==> config.mk <==
export PLATFORM = asap7
export DESIGN_NAME = ysyx_22040365_wb_stage
export DESIGN_NICKNAME = d
export VERILOG_FILES = /design/src/rtl/ysyx_22040365_wb_stage_pkg.sv /design/src/rtl/ysyx_22040365_load_ext.sv /design/src/rtl/ysyx_22040365_wb_stage.sv
export SDC_FILE = /design/constraint.sdc
export NUM_CORES = 1
export LEC_CHECK = 0
export BUFFER_PORTS_ARGS = -buffer_cell BUFx2_ASAP7_75t_R
export CAP_MARGIN = 40
export CORE_MARGIN = 1.5
export CORE_UTILIZATION = 57
export CORNER = WC
export CTS_BUF_LIST = BUFx4_ASAP7_75t_R BUFx8_ASAP7_75t_R
export CTS_CLUSTER_DIAMETER = 40
export DETAILED_ROUTE_END_ITERATION = 10
export HOLD_SLACK_MARGIN = 8.0
export PLACE_DENSITY = 0.95
export SYNTH_ARGS = -nofsm -noshare
export SYNTH_HDL_FRONTEND = slang
export SYNTH_HIERARCHICAL = 1
export SYNTH_MINIMUM_KEEP_SIZE = 0
export SYNTH_SLANG_ARGS = --single-unit
==> constraint.sdc <==
# times in ps, capacitances in fF
create_clock -name clk -period 780 [get_ports clk]
set_input_delay 156 -clock clk [delete_from_list [all_inputs] [get_ports clk]]
set_output_delay 156 -clock clk [all_outputs]
set_load 0.5 [all_outputs]
==> src/rtl/ysyx_22040365_wb_stage_pkg.sv <==
// rtl/ysyx_22040365_wb_stage_pkg.sv - shared widths, load size codes and FSM state type for the WB stage
package ysyx_22040365_wb_stage_pkg;

    localparam int REG_BUS = 64;
    localparam logic [REG_BUS-1:0] ZERO_WORD = '0;

    localparam logic [1:0] LD_B = 2'd0;
    localparam logic [1:0] LD_H = 2'd1;
    localparam logic [1:0] LD_W = 2'd2;
    localparam logic [1:0] LD_D = 2'd3;

    typedef enum logic {
        ST_IDLE = 1'b0,
        ST_WAIT = 1'b1
    } wb_state_e;

endpackage

==> src/rtl/ysyx_22040365_load_ext.sv <==
// rtl/ysyx_22040365_load_ext.sv - byte-lane extraction and sign/zero extension of load data
module ysyx_22040365_load_ext
    import ysyx_22040365_wb_stage_pkg::*;
#(
    parameter int XLEN = REG_BUS
) (
    input  logic [XLEN-1:0] i_rdata,
    input  logic [2:0]      i_off,
    input  logic [1:0]      i_size,
    input  logic            i_unsigned,
    output logic [XLEN-1:0] o_data
);

    // Bytes shifted past the top of the word fill with zero, so misaligned loads simply read short.
    logic [XLEN-1:0] w_shifted;
    assign w_shifted = i_rdata >> {i_off, 3'b000};

    // Select the access width and extend; dword loads have nothing to extend.
    always_comb begin
        o_data = w_shifted;
        case (i_size)
            LD_B: o_data = i_unsigned ? {{(XLEN-8){1'b0}}, w_shifted[7:0]}
                                      : {{(XLEN-8){w_shifted[7]}}, w_shifted[7:0]};
            LD_H: o_data = i_unsigned ? {{(XLEN-16){1'b0}}, w_shifted[15:0]}
                                      : {{(XLEN-16){w_shifted[15]}}, w_shifted[15:0]};
            LD_W: o_data = i_unsigned ? {{(XLEN-32){1'b0}}, w_shifted[31:0]}
                                      : {{(XLEN-32){w_shifted[31]}}, w_shifted[31:0]};
            default: o_data = w_shifted;
        endcase
    end

endmodule

==> src/rtl/ysyx_22040365_wb_stage.sv <==
// rtl/ysyx_22040365_wb_stage.sv - MEM/WB stage: load wait FSM, regfile write port and commit pulse
module ysyx_22040365_wb_stage
    import ysyx_22040365_wb_stage_pkg::*;
#(
    parameter int XLEN   = REG_BUS,
    parameter int ADDR_W = 5
) (
    input  logic              clk,
    input  logic              rst,
    input  logic              valid_45,
    input  logic              rd_en_45,
    input  logic [ADDR_W-1:0] rd_addr_45,
    input  logic [XLEN-1:0]   alu_res_45,
    input  logic              is_load_45,
    input  logic [1:0]        ld_size_45,
    input  logic              ld_unsigned_45,
    input  logic [XLEN-1:0]   pc_45,
    input  logic              mem_rvalid,
    input  logic [XLEN-1:0]   mem_rdata,
    output logic              stall_wb,
    output logic              w_ena,
    output logic [ADDR_W-1:0] w_addr,
    output logic [XLEN-1:0]   w_data,
    output logic              commit_valid,
    output logic [XLEN-1:0]   commit_pc
);

    wb_state_e         r_state;
    logic              r_pend_rd_en;
    logic [ADDR_W-1:0] r_pend_rd;
    logic [2:0]        r_pend_off;
    logic [1:0]        r_pend_size;
    logic              r_pend_uns;
    logic [XLEN-1:0]   r_pend_pc;

    logic              w_in_wait;
    logic [2:0]        w_ext_off;
    logic [1:0]        w_ext_size;
    logic              w_ext_uns;
    logic [XLEN-1:0]   w_ext_data;

    // The extender sees the latched load while waiting, otherwise the live EX/MEM load.
    assign w_in_wait  = (r_state == ST_WAIT);
    assign w_ext_off  = w_in_wait ? r_pend_off  : alu_res_45[2:0];
    assign w_ext_size = w_in_wait ? r_pend_size : ld_size_45;
    assign w_ext_uns  = w_in_wait ? r_pend_uns  : ld_unsigned_45;

    ysyx_22040365_load_ext #(
        .XLEN(XLEN)
    ) u_load_ext (
        .i_rdata    (mem_rdata),
        .i_off      (w_ext_off),
        .i_size     (w_ext_size),
        .i_unsigned (w_ext_uns),
        .o_data     (w_ext_data)
    );

    // Hold upstream while a load in flight has not yet seen its data.
    always_comb begin
        stall_wb = 1'b0;
        if (r_state == ST_IDLE)
            stall_wb = valid_45 && is_load_45 && !mem_rvalid;
        else
            stall_wb = !mem_rvalid;
    end

    // FSM, pending-load latch and registered write/commit outputs; one pulse per retired instruction.
    always_ff @(posedge clk) begin
        if (rst) begin
            r_state      <= ST_IDLE;
            r_pend_rd_en <= 1'b0;
            r_pend_rd    <= '0;
            r_pend_off   <= '0;
            r_pend_size  <= LD_B;
            r_pend_uns   <= 1'b0;
            r_pend_pc    <= ZERO_WORD;
            w_ena        <= 1'b0;
            w_addr       <= '0;
            w_data       <= ZERO_WORD;
            commit_valid <= 1'b0;
            commit_pc    <= ZERO_WORD;
        end else begin
            w_ena        <= 1'b0;
            commit_valid <= 1'b0;
            case (r_state)
                ST_IDLE: begin
                    if (valid_45 && (!is_load_45 || mem_rvalid)) begin
                        w_ena        <= rd_en_45 && (rd_addr_45 != '0);
                        w_addr       <= rd_addr_45;
                        w_data       <= is_load_45 ? w_ext_data : alu_res_45;
                        commit_valid <= 1'b1;
                        commit_pc    <= pc_45;
                    end else if (valid_45) begin
                        r_pend_rd_en <= rd_en_45;
                        r_pend_rd    <= rd_addr_45;
                        r_pend_off   <= alu_res_45[2:0];
                        r_pend_size  <= ld_size_45;
                        r_pend_uns   <= ld_unsigned_45;
                        r_pend_pc    <= pc_45;
                        r_state      <= ST_WAIT;
                    end
                end
                default: begin
                    if (mem_rvalid) begin
                        w_ena        <= r_pend_rd_en && (r_pend_rd != '0);
                        w_addr       <= r_pend_rd;
                        w_data       <= w_ext_data;
                        commit_valid <= 1'b1;
                        commit_pc    <= r_pend_pc;
                        r_state      <= ST_IDLE;
                    end
                end
            endcase
        end
    end

endmodule
==> results of run 1 <==
## metal layers
metal	vias to the layer above	part of all wire (%)	GRT usage [%]
M7	-	0	0
M6	0	0.038	0
M5	4	4.7	3.322
M4	246	15	4.295
M3	1581	49	26.17
M2	8700	32	27.65
M1	6260	-	-
## layout make-up
| class | instances | area share (%) |
|---|---|---|
| clock buffers | 44 | 3.129 |
| flip-flops and latches | 212 | 28.36 |
| multi-input cells | 1131 | 50.49 |
| clock inverters | 2 | 0.08024 |
| well taps | 138 | 1.845 |
| inverters | 162 | 3.316 |
| repair buffers | 371 | 12.78 |
## placed cells by master, fill, tap and decap left out, types with 2 or more instances in the layout
cell      count
AND2x2       67
AND3x1       87
AND4x1       71
AO211x2       7
AO21x1      303
AO221x1       3
AO22x1        8
AOI211x1     23
AOI21x1      19
BUFx2       354
BUFx3         2
BUFx4        13
BUFx5         9
BUFx6f        5
BUFx8        32
DFFHQNx1    211
INVx1       156
INVx2         4
INVx3         2
NAND2x1     117
NOR2x1      156
OA211x2     173
OA21x2       32
OA22x2        3
OAI21x1       2
OR2x2         3
OR3x1        48
OR4x1         2
OR5x1         2
## cell families after synthesis
logic type,count (synthesis)
and+or+nand+nor,554
AOI/OAI and AO/OA,577
DFF,212
buffers and inverters,474
## through the flow
stage               utilization, %  total power [W]  hold WS (ps)
floorplan                        -        0.0004568         105.5
global placement             59.94        0.0004838         108.5
detailed placement           59.94        0.0004864         108.2
CTS                          61.93        0.0007017         50.76
global route                 61.93        0.0007208         41.91
finish                       61.93        0.0007022         57.01
## state kept, by name (all words and copies together), names as in the netlist
name	count
r_state	1
commit_valid	1
r_pend_size	2
r_pend_rd	5
r_pend_uns	1
r_pend_rd_en	1
w_data	64
w_addr	5
r_pend_off	3
commit_pc	64
r_pend_pc	64
w_ena	1
## synthesized netlist by cell type (all sizes together)
cell type	instances	share of area, %
OAI21	2	0.11
AO221	3	0.21
AND4	71	3.5
AO211	7	0.80
DFFHQN	212	30
AOI211	23	2.0
OR5	2	0.11
OR3	48	2.1
AND5	1	0.057
OA211	173	9.9
OA21	32	1.6
AND2	67	2.9
AO22	8	0.51
AND3	87	3.7
AOI21	19	1.1
AO21	304	13
OA22	3	0.21
NOR2	156	6.7
BUF	312	12
AO32	2	0.12
OAI22	1	0.071
NAND2	117	5.0
INV	162	3.5
OR4	2	0.10
OR2	3	0.13
## power by group through the flow
stage | Combinational [W] | Sequential [W] | Clock, W
detailed placement | 0.000188 | 0.000298 | 0
finish | 0.000191 | 0.000290 | 0.000222
global route | 0.000199 | 0.000291 | 0.000231
floorplan | 0.000160 | 0.000297 | 0
CTS | 0.000189 | 0.000290 | 0.000222
global placement | 0.000186 | 0.000298 | 0
## path summary, 6_finish.rpt
kind	start	endpoint	cells past startpoint
setup / recovery	r_state	w_data[20]	12
hold / removal	pc_45[47]	r_pend_pc[47]	2
setup reg to reg	r_state	w_data[20]	12
hold reg to reg	commit_pc[56]	commit_pc[56]	2
==> impl_results.md, run 1 <==
* Status: complete, no violations
* Compound-Gate Fraction of Synth Area at 29.58%
* First-pass GRT wire length at 8.034 mm
* Worst slew margin at 14.08%
* Vias/cell at 8.151
* Num rows at 69
* Syn Std Cell Area at 204.4 um2
* Syn_nets at 2023
* Max Fanout on Critical Path at between 50 and 60
* Actual slew at the worst max-slew pin at between 200 and 300 ps
* Switch Pwr at 0.0001930 W
* Mapped Cells at 1817
* Combinational Power Share at about 27%
* Finished Layout Cells at 2060
* Vias in the first global route at 14866
* Setup TNS Final at 0 ps
* Adder-cell share of the synthesized area at 0%
* CTS sink cnt at 212
* DR pass1 iterations at 4
* Layout cell share with drive strength beyond 1 at 36.99%
* P_int at around 0.00051 W
* Hold crit path type: primary input to register
* Critical Path Sink Type: register
* Power density over the cells at 3220 nW/um2
* Hold Fails Final Rpt at 0
* H-tree level count at 1
* Hold-fix buffers, CTS at 0
* Ant. Diodes at 0
* Core Area at 352.1 um2
* Detailed placer's ending HPWL at 3.810 mm
* Critical Path RT at 911 ps
* Synth warn at 33
* Synth Area per Inst at 0.1125 um2
* GRT Residual Overflow at 0
* WP buf/inv at 3
* Port-buffer cells at 341
* Crit-path slowest cell: DFFHQNx3
* Total GRT Usage at about an eighth
* Main combinational cell family by area after synthesis: compound AO/OA/AOI/OAI gates
* Clock power share at 31.5%
* Storage element area at around 60 um2
* Reg power frac at between 40% and 50%
* Final setup violation count at 0
* CTS tree: done
* Clock-pin slew on the worst setup and hold paths at 24 ps
* Multi-input logic area at 110.1 um2
* DR WL/cell at roughly 2.6 um
* Peak VDD IR at 1123 uV
* Postcts setup bufs at 0
* CTS Root Cell: BUFx4
* Largest net degree at the start of global routing at slightly below 100
* Via count at 16791
* Sequential-to-total area share from yosys stat at 30.24%
* F_max at approximately 1300 MHz
* # Max-Cap Violations at 0
* Total routed wirelength at 5.332 mm
* DP Cell Count at 2014
* M2 WL at roughly 1.7 mm
* Syn-to-layout area delta at 6.684%
* Worst Skew at 17.61 ps
* WS Path Type: register to register
* Slew Viols, Final at 0
* Fin crit share at 95.27%
* Synthesis-stage register bit count at approximately 210
* I/O Pins at 342
* Longest Clk Path Bufs at 3
* Setup crit start kind: register
* Post-CTS sizing at 0
* TritonCTS Buffers at 27
* Setup ws final at 36.91 ps
* Yosys cell types at 30
* M3 WL at 2.589 mm
* Pre-CTS WS at 50.60 ps
* CP arrival at 874 ps
* Final Net Count at 2111
* M4 wire length at 788 um
* Clk Latency, worst-skew pair at 151 ps
* DRT antenna net count at 0
* DP Area at around 210 um2
* RSZ-0062 raised after global routing: false
* GPL Wtd Cong at 0.5857
* Leak at ~2700 nW
* Cell mode on critical path: AO21x1
* Die width at 21.94 um
* DRC viols at 0
* XOR/XNOR Fraction of Synth Area at 0%
* Starting Density at 58.05%
* CP max stage delay at 110 ps
* Switching part of the total at between 20% and 30%
* Simple-Gate Fraction of Synth Area at 24.27%
* Reg-to-reg slack, setup at 37 ps
* Delay-heaviest family, CP: buffers and inverters
* Die area at 481.2 um2
* Critical-path cell list: INVx2, NAND2x1, OA21x2, BUFx2, AND2x2, AO21x1, OA22x2, AND3x1, BUFx5, OR3x1, AO21x1, OA211x2
* Final min period at approximately 740 ps
* Die Y at 21.94 um
* Fillers at 1692
* Final Cell Area at 218.1 um2
* Initial drt markers at 528
Power figures use the tool's default switching activity.
==> inputs of run 2 (changes only) <==
--- a/config.mk
+++ b/config.mk
@@ -5,18 +5,17 @@
 export SDC_FILE = /design/constraint.sdc
 export NUM_CORES = 1
 export LEC_CHECK = 0
+export ABC_CLOCK_PERIOD_IN_PS = 780
 export BUFFER_PORTS_ARGS = -buffer_cell BUFx2_ASAP7_75t_R
 export CAP_MARGIN = 40
 export CORE_MARGIN = 1.5
-export CORE_UTILIZATION = 57
+export CORE_UTILIZATION = 35
 export CORNER = WC
 export CTS_BUF_LIST = BUFx4_ASAP7_75t_R BUFx8_ASAP7_75t_R
 export CTS_CLUSTER_DIAMETER = 40
 export DETAILED_ROUTE_END_ITERATION = 10
 export HOLD_SLACK_MARGIN = 8.0
-export PLACE_DENSITY = 0.95
+export PLACE_DENSITY = 0.68
 export SYNTH_ARGS = -nofsm -noshare
 export SYNTH_HDL_FRONTEND = slang
-export SYNTH_HIERARCHICAL = 1
-export SYNTH_MINIMUM_KEEP_SIZE = 0
 export SYNTH_SLANG_ARGS = --single-unit
==> impl_results.md, run 2 <==
* Status: complete, no violations
* Power density over the cells at 3330 nW/um2 (+3.4%)
* TritonCTS Buffers at 29 (+7.4%)
* Die width at 25.99 um (+18%)
* Via count at 15425 (-8.1%)
* Setup TNS Final at 0 ps (unchanged)
* Total routed wirelength at 5.592 mm (+4.9%)
* Setup ws final at 100.1 ps (+63.23 ps)
* M3 WL at 2.480 mm (-4.2%)
* Leak at 2469 nW (-7.0%)
* Slew Viols, Final at 0 (unchanged)
* Vias/cell at 8.280 (+1.6%)
* Hold Fails Final Rpt at 0 (unchanged)
* DR WL/cell at 3.002 um (+16%)
* Max Fanout on Critical Path at 49 (-9.3%)
* Final Cell Area at 206.8 um2 (-5.2%)
* Biggest regs: commit_pc (64), r_pend_pc (64), w_data (64)
* Die area at 675.6 um2 (+40%)
* Top-count cell post-synth: BUFx2
* Hold-fix buffers, CTS at 0 (unchanged)
* Ant. Diodes at 0 (unchanged)
* Detailed placer's ending HPWL at 4.054 mm (+6.4%)
* Clock-pin slew on the worst setup and hold paths at 23 ps (about the same)
* I/O Pins at 342 (unchanged)
* Most used routing layer: M2
* DRT antenna net count at 0 (unchanged)
* Top post-synthesis cells by area: DFFHQNx1, OA211x2, OA21x2, BUFx2, NAND2x1
* CTS sink cnt at 212 (unchanged)
* Largest net degree at the start of global routing at 88 (-9.3%)
* F_max at 1471 MHz (+9.3%)
* Hold crit path type: primary input to register
* WS Path Type: register to register
* Mapped Cells at 1510 (-17%)
* M4 usage at 4.002% (-0.29 points)
* Actual slew at the worst max-slew pin at 273.9 ps (-1.068 ps)
* Synth top area share at 33.41% (+3.2 points)
* Most frequent cells in the layout: BUFx2, DFFHQNx1, OA211x2
* Vias in the first global route at 13751 (-7.5%)
* Synthesis-stage register bit count at 212 (unchanged)
* # Max-Cap Violations at 0 (unchanged)
* Critical Path RT at 884 ps (-27 ps)
* Power, Total at 0.0006885 W (-2.0%)
* Pre-CTS WS at 89.50 ps (+38.90 ps)
* H-tree level count at 1 (unchanged)
* Fin crit share at 87.16% (-8.1 points)
* CP arrival at 784 ps (-90 ps)
* CTS tree: done
* Starting Density at 35.55% (-22 points)
* Final min period at 679.9 ps (-63.23 ps)
* Asr flop ratio synth at 0% (unchanged)
* GPL Wtd Cong at 0.5881 (+0.41%)
* M4 wire length at 810 um (+2.8%)
* Setup crit start kind: register
* Yosys cell types at 33 (+10%)
* CTS Root Cell: BUFx8
* Final Net Count at 1886 (-11%)
* Layout cell share with drive strength beyond 1 at 48.79% (+12 points)
* Initial drt markers at 433 (-18%)
* M2 WL at 1.966 mm (+15%)
* Main synth FF type: DFFHQNx1
* Longest Clk Path Bufs at 3 (unchanged)
* Most instantiated cells after synthesis: BUFx2, DFFHQNx1, OA211x2
* Grt M3 use at 17.82% (-8.4 points)
* First-pass GRT wire length at 8.084 mm (+0.62%)
* Total GRT Usage at 9.438% (-3.2 points)
* Sequential-to-total area share from yosys stat at 33.41% (+3.2 points)
* GRT Residual Overflow at 0 (unchanged)
* Peak VDD IR at 993.1 uV (-12%)
* Yosys top cell by area: DFFHQNx1
* Critical Path Sink Type: register
* Postcts setup bufs at 0 (unchanged)
* M2 Usage GRT at 21.23% (-6.4 points)
* Clk Latency, worst-skew pair at 125 ps (-26 ps)
* Syn_nets at 1716 (-15%)
* Final setup violation count at 0 (unchanged)
* Worst Skew at 9.376 ps (-8.233 ps)
* Core Area at 520.5 um2 (+48%)
* Die Y at 25.99 um (+18%)
* Synth warn at 1 (-97%)
* DRC viols at 0 (unchanged)
* Post-CTS sizing at 0 (unchanged)
* Port-buffer cells at 341 (unchanged)
* DP Area at 199.8 um2 (-5.3%)
* RSZ-0062 raised after global routing: false
* Num rows at 84 (+22%)
* Syn-to-layout area delta at 11.74%
* Worst slew margin at 14.41% (+0.33 points)
* Most common cell after layout, fill and taps aside: BUFx2
* DR pass1 iterations at 4 (unchanged)
* Syn Std Cell Area at 185.0 um2 (-9.5%)
* Hold_ws at 82.61 ps (+25.61 ps)
* Synth Area per Inst at 0.1225 um2 (+8.9%)
run 2: per-layer routing:
layer / part of all wire, % / vias up
M6: 0.018 / 0
M4: 14 / 294
M3: 44 / 1371
M2: 35 / 8136
M1: - / 5620
M5: 6.0 / 4
M7: 0 / -
run 2: worst paths after layout:
path	slack, ps	startpoint	cells past startpoint	endpoint
max reg2reg	100	r_state	8	w_data[26]
min	83	pc_45[11]	2	r_pend_pc[11]
min reg2reg	85	commit_pc[6]	1	commit_pc[6]
max	100	r_state	8	w_data[26]
run 2: cells by family after synthesis:
family                 Yosys count  share of synthesized area [%]
DFF                            212                          33.41
and+or+nand+nor                324                          15.41
buffers and inverters          381                          13.12
AOI/OAI and AO/OA              593                          38.06
run 2: power breakdown:
group	switching, W	total, W	internal [W]
registers	0.0000100	0.000291	0.000280
logic	0.0000844	0.000175	0.0000889
clock network	0.0000963	0.000223	0.000126
total	0.000191	0.000688	0.000495
run 2: stage by stage:
step,util [%],std cells
6_report,39.73,1863
5_1_grt,39.73,1863
4_1_cts,39.73,1863
3_5_place_dp,38.39,1817
3_3_place_gp,38.39,1817
2_1_floorplan,-,1510
run 2: layout make-up:
class                      count  area [um2]
clock buffer                  40       6.488
clock inverter                 6      0.4520
fill                        2520       313.7
inverter                     150       6.648
multi-input combinational    917       98.97
sequential                   212       61.85
tap                          168       4.899
timing repair buffer         370       27.47
run 2: critical path, stage by stage (launching register included):
cell	delay [ps]
DFFHQNx3	122
INVx4	50
NAND2x1	73
BUFx2	144
AND3x1	67
AO21x1	44
AO221x1	51
AO32x1	38
OA211x2	39
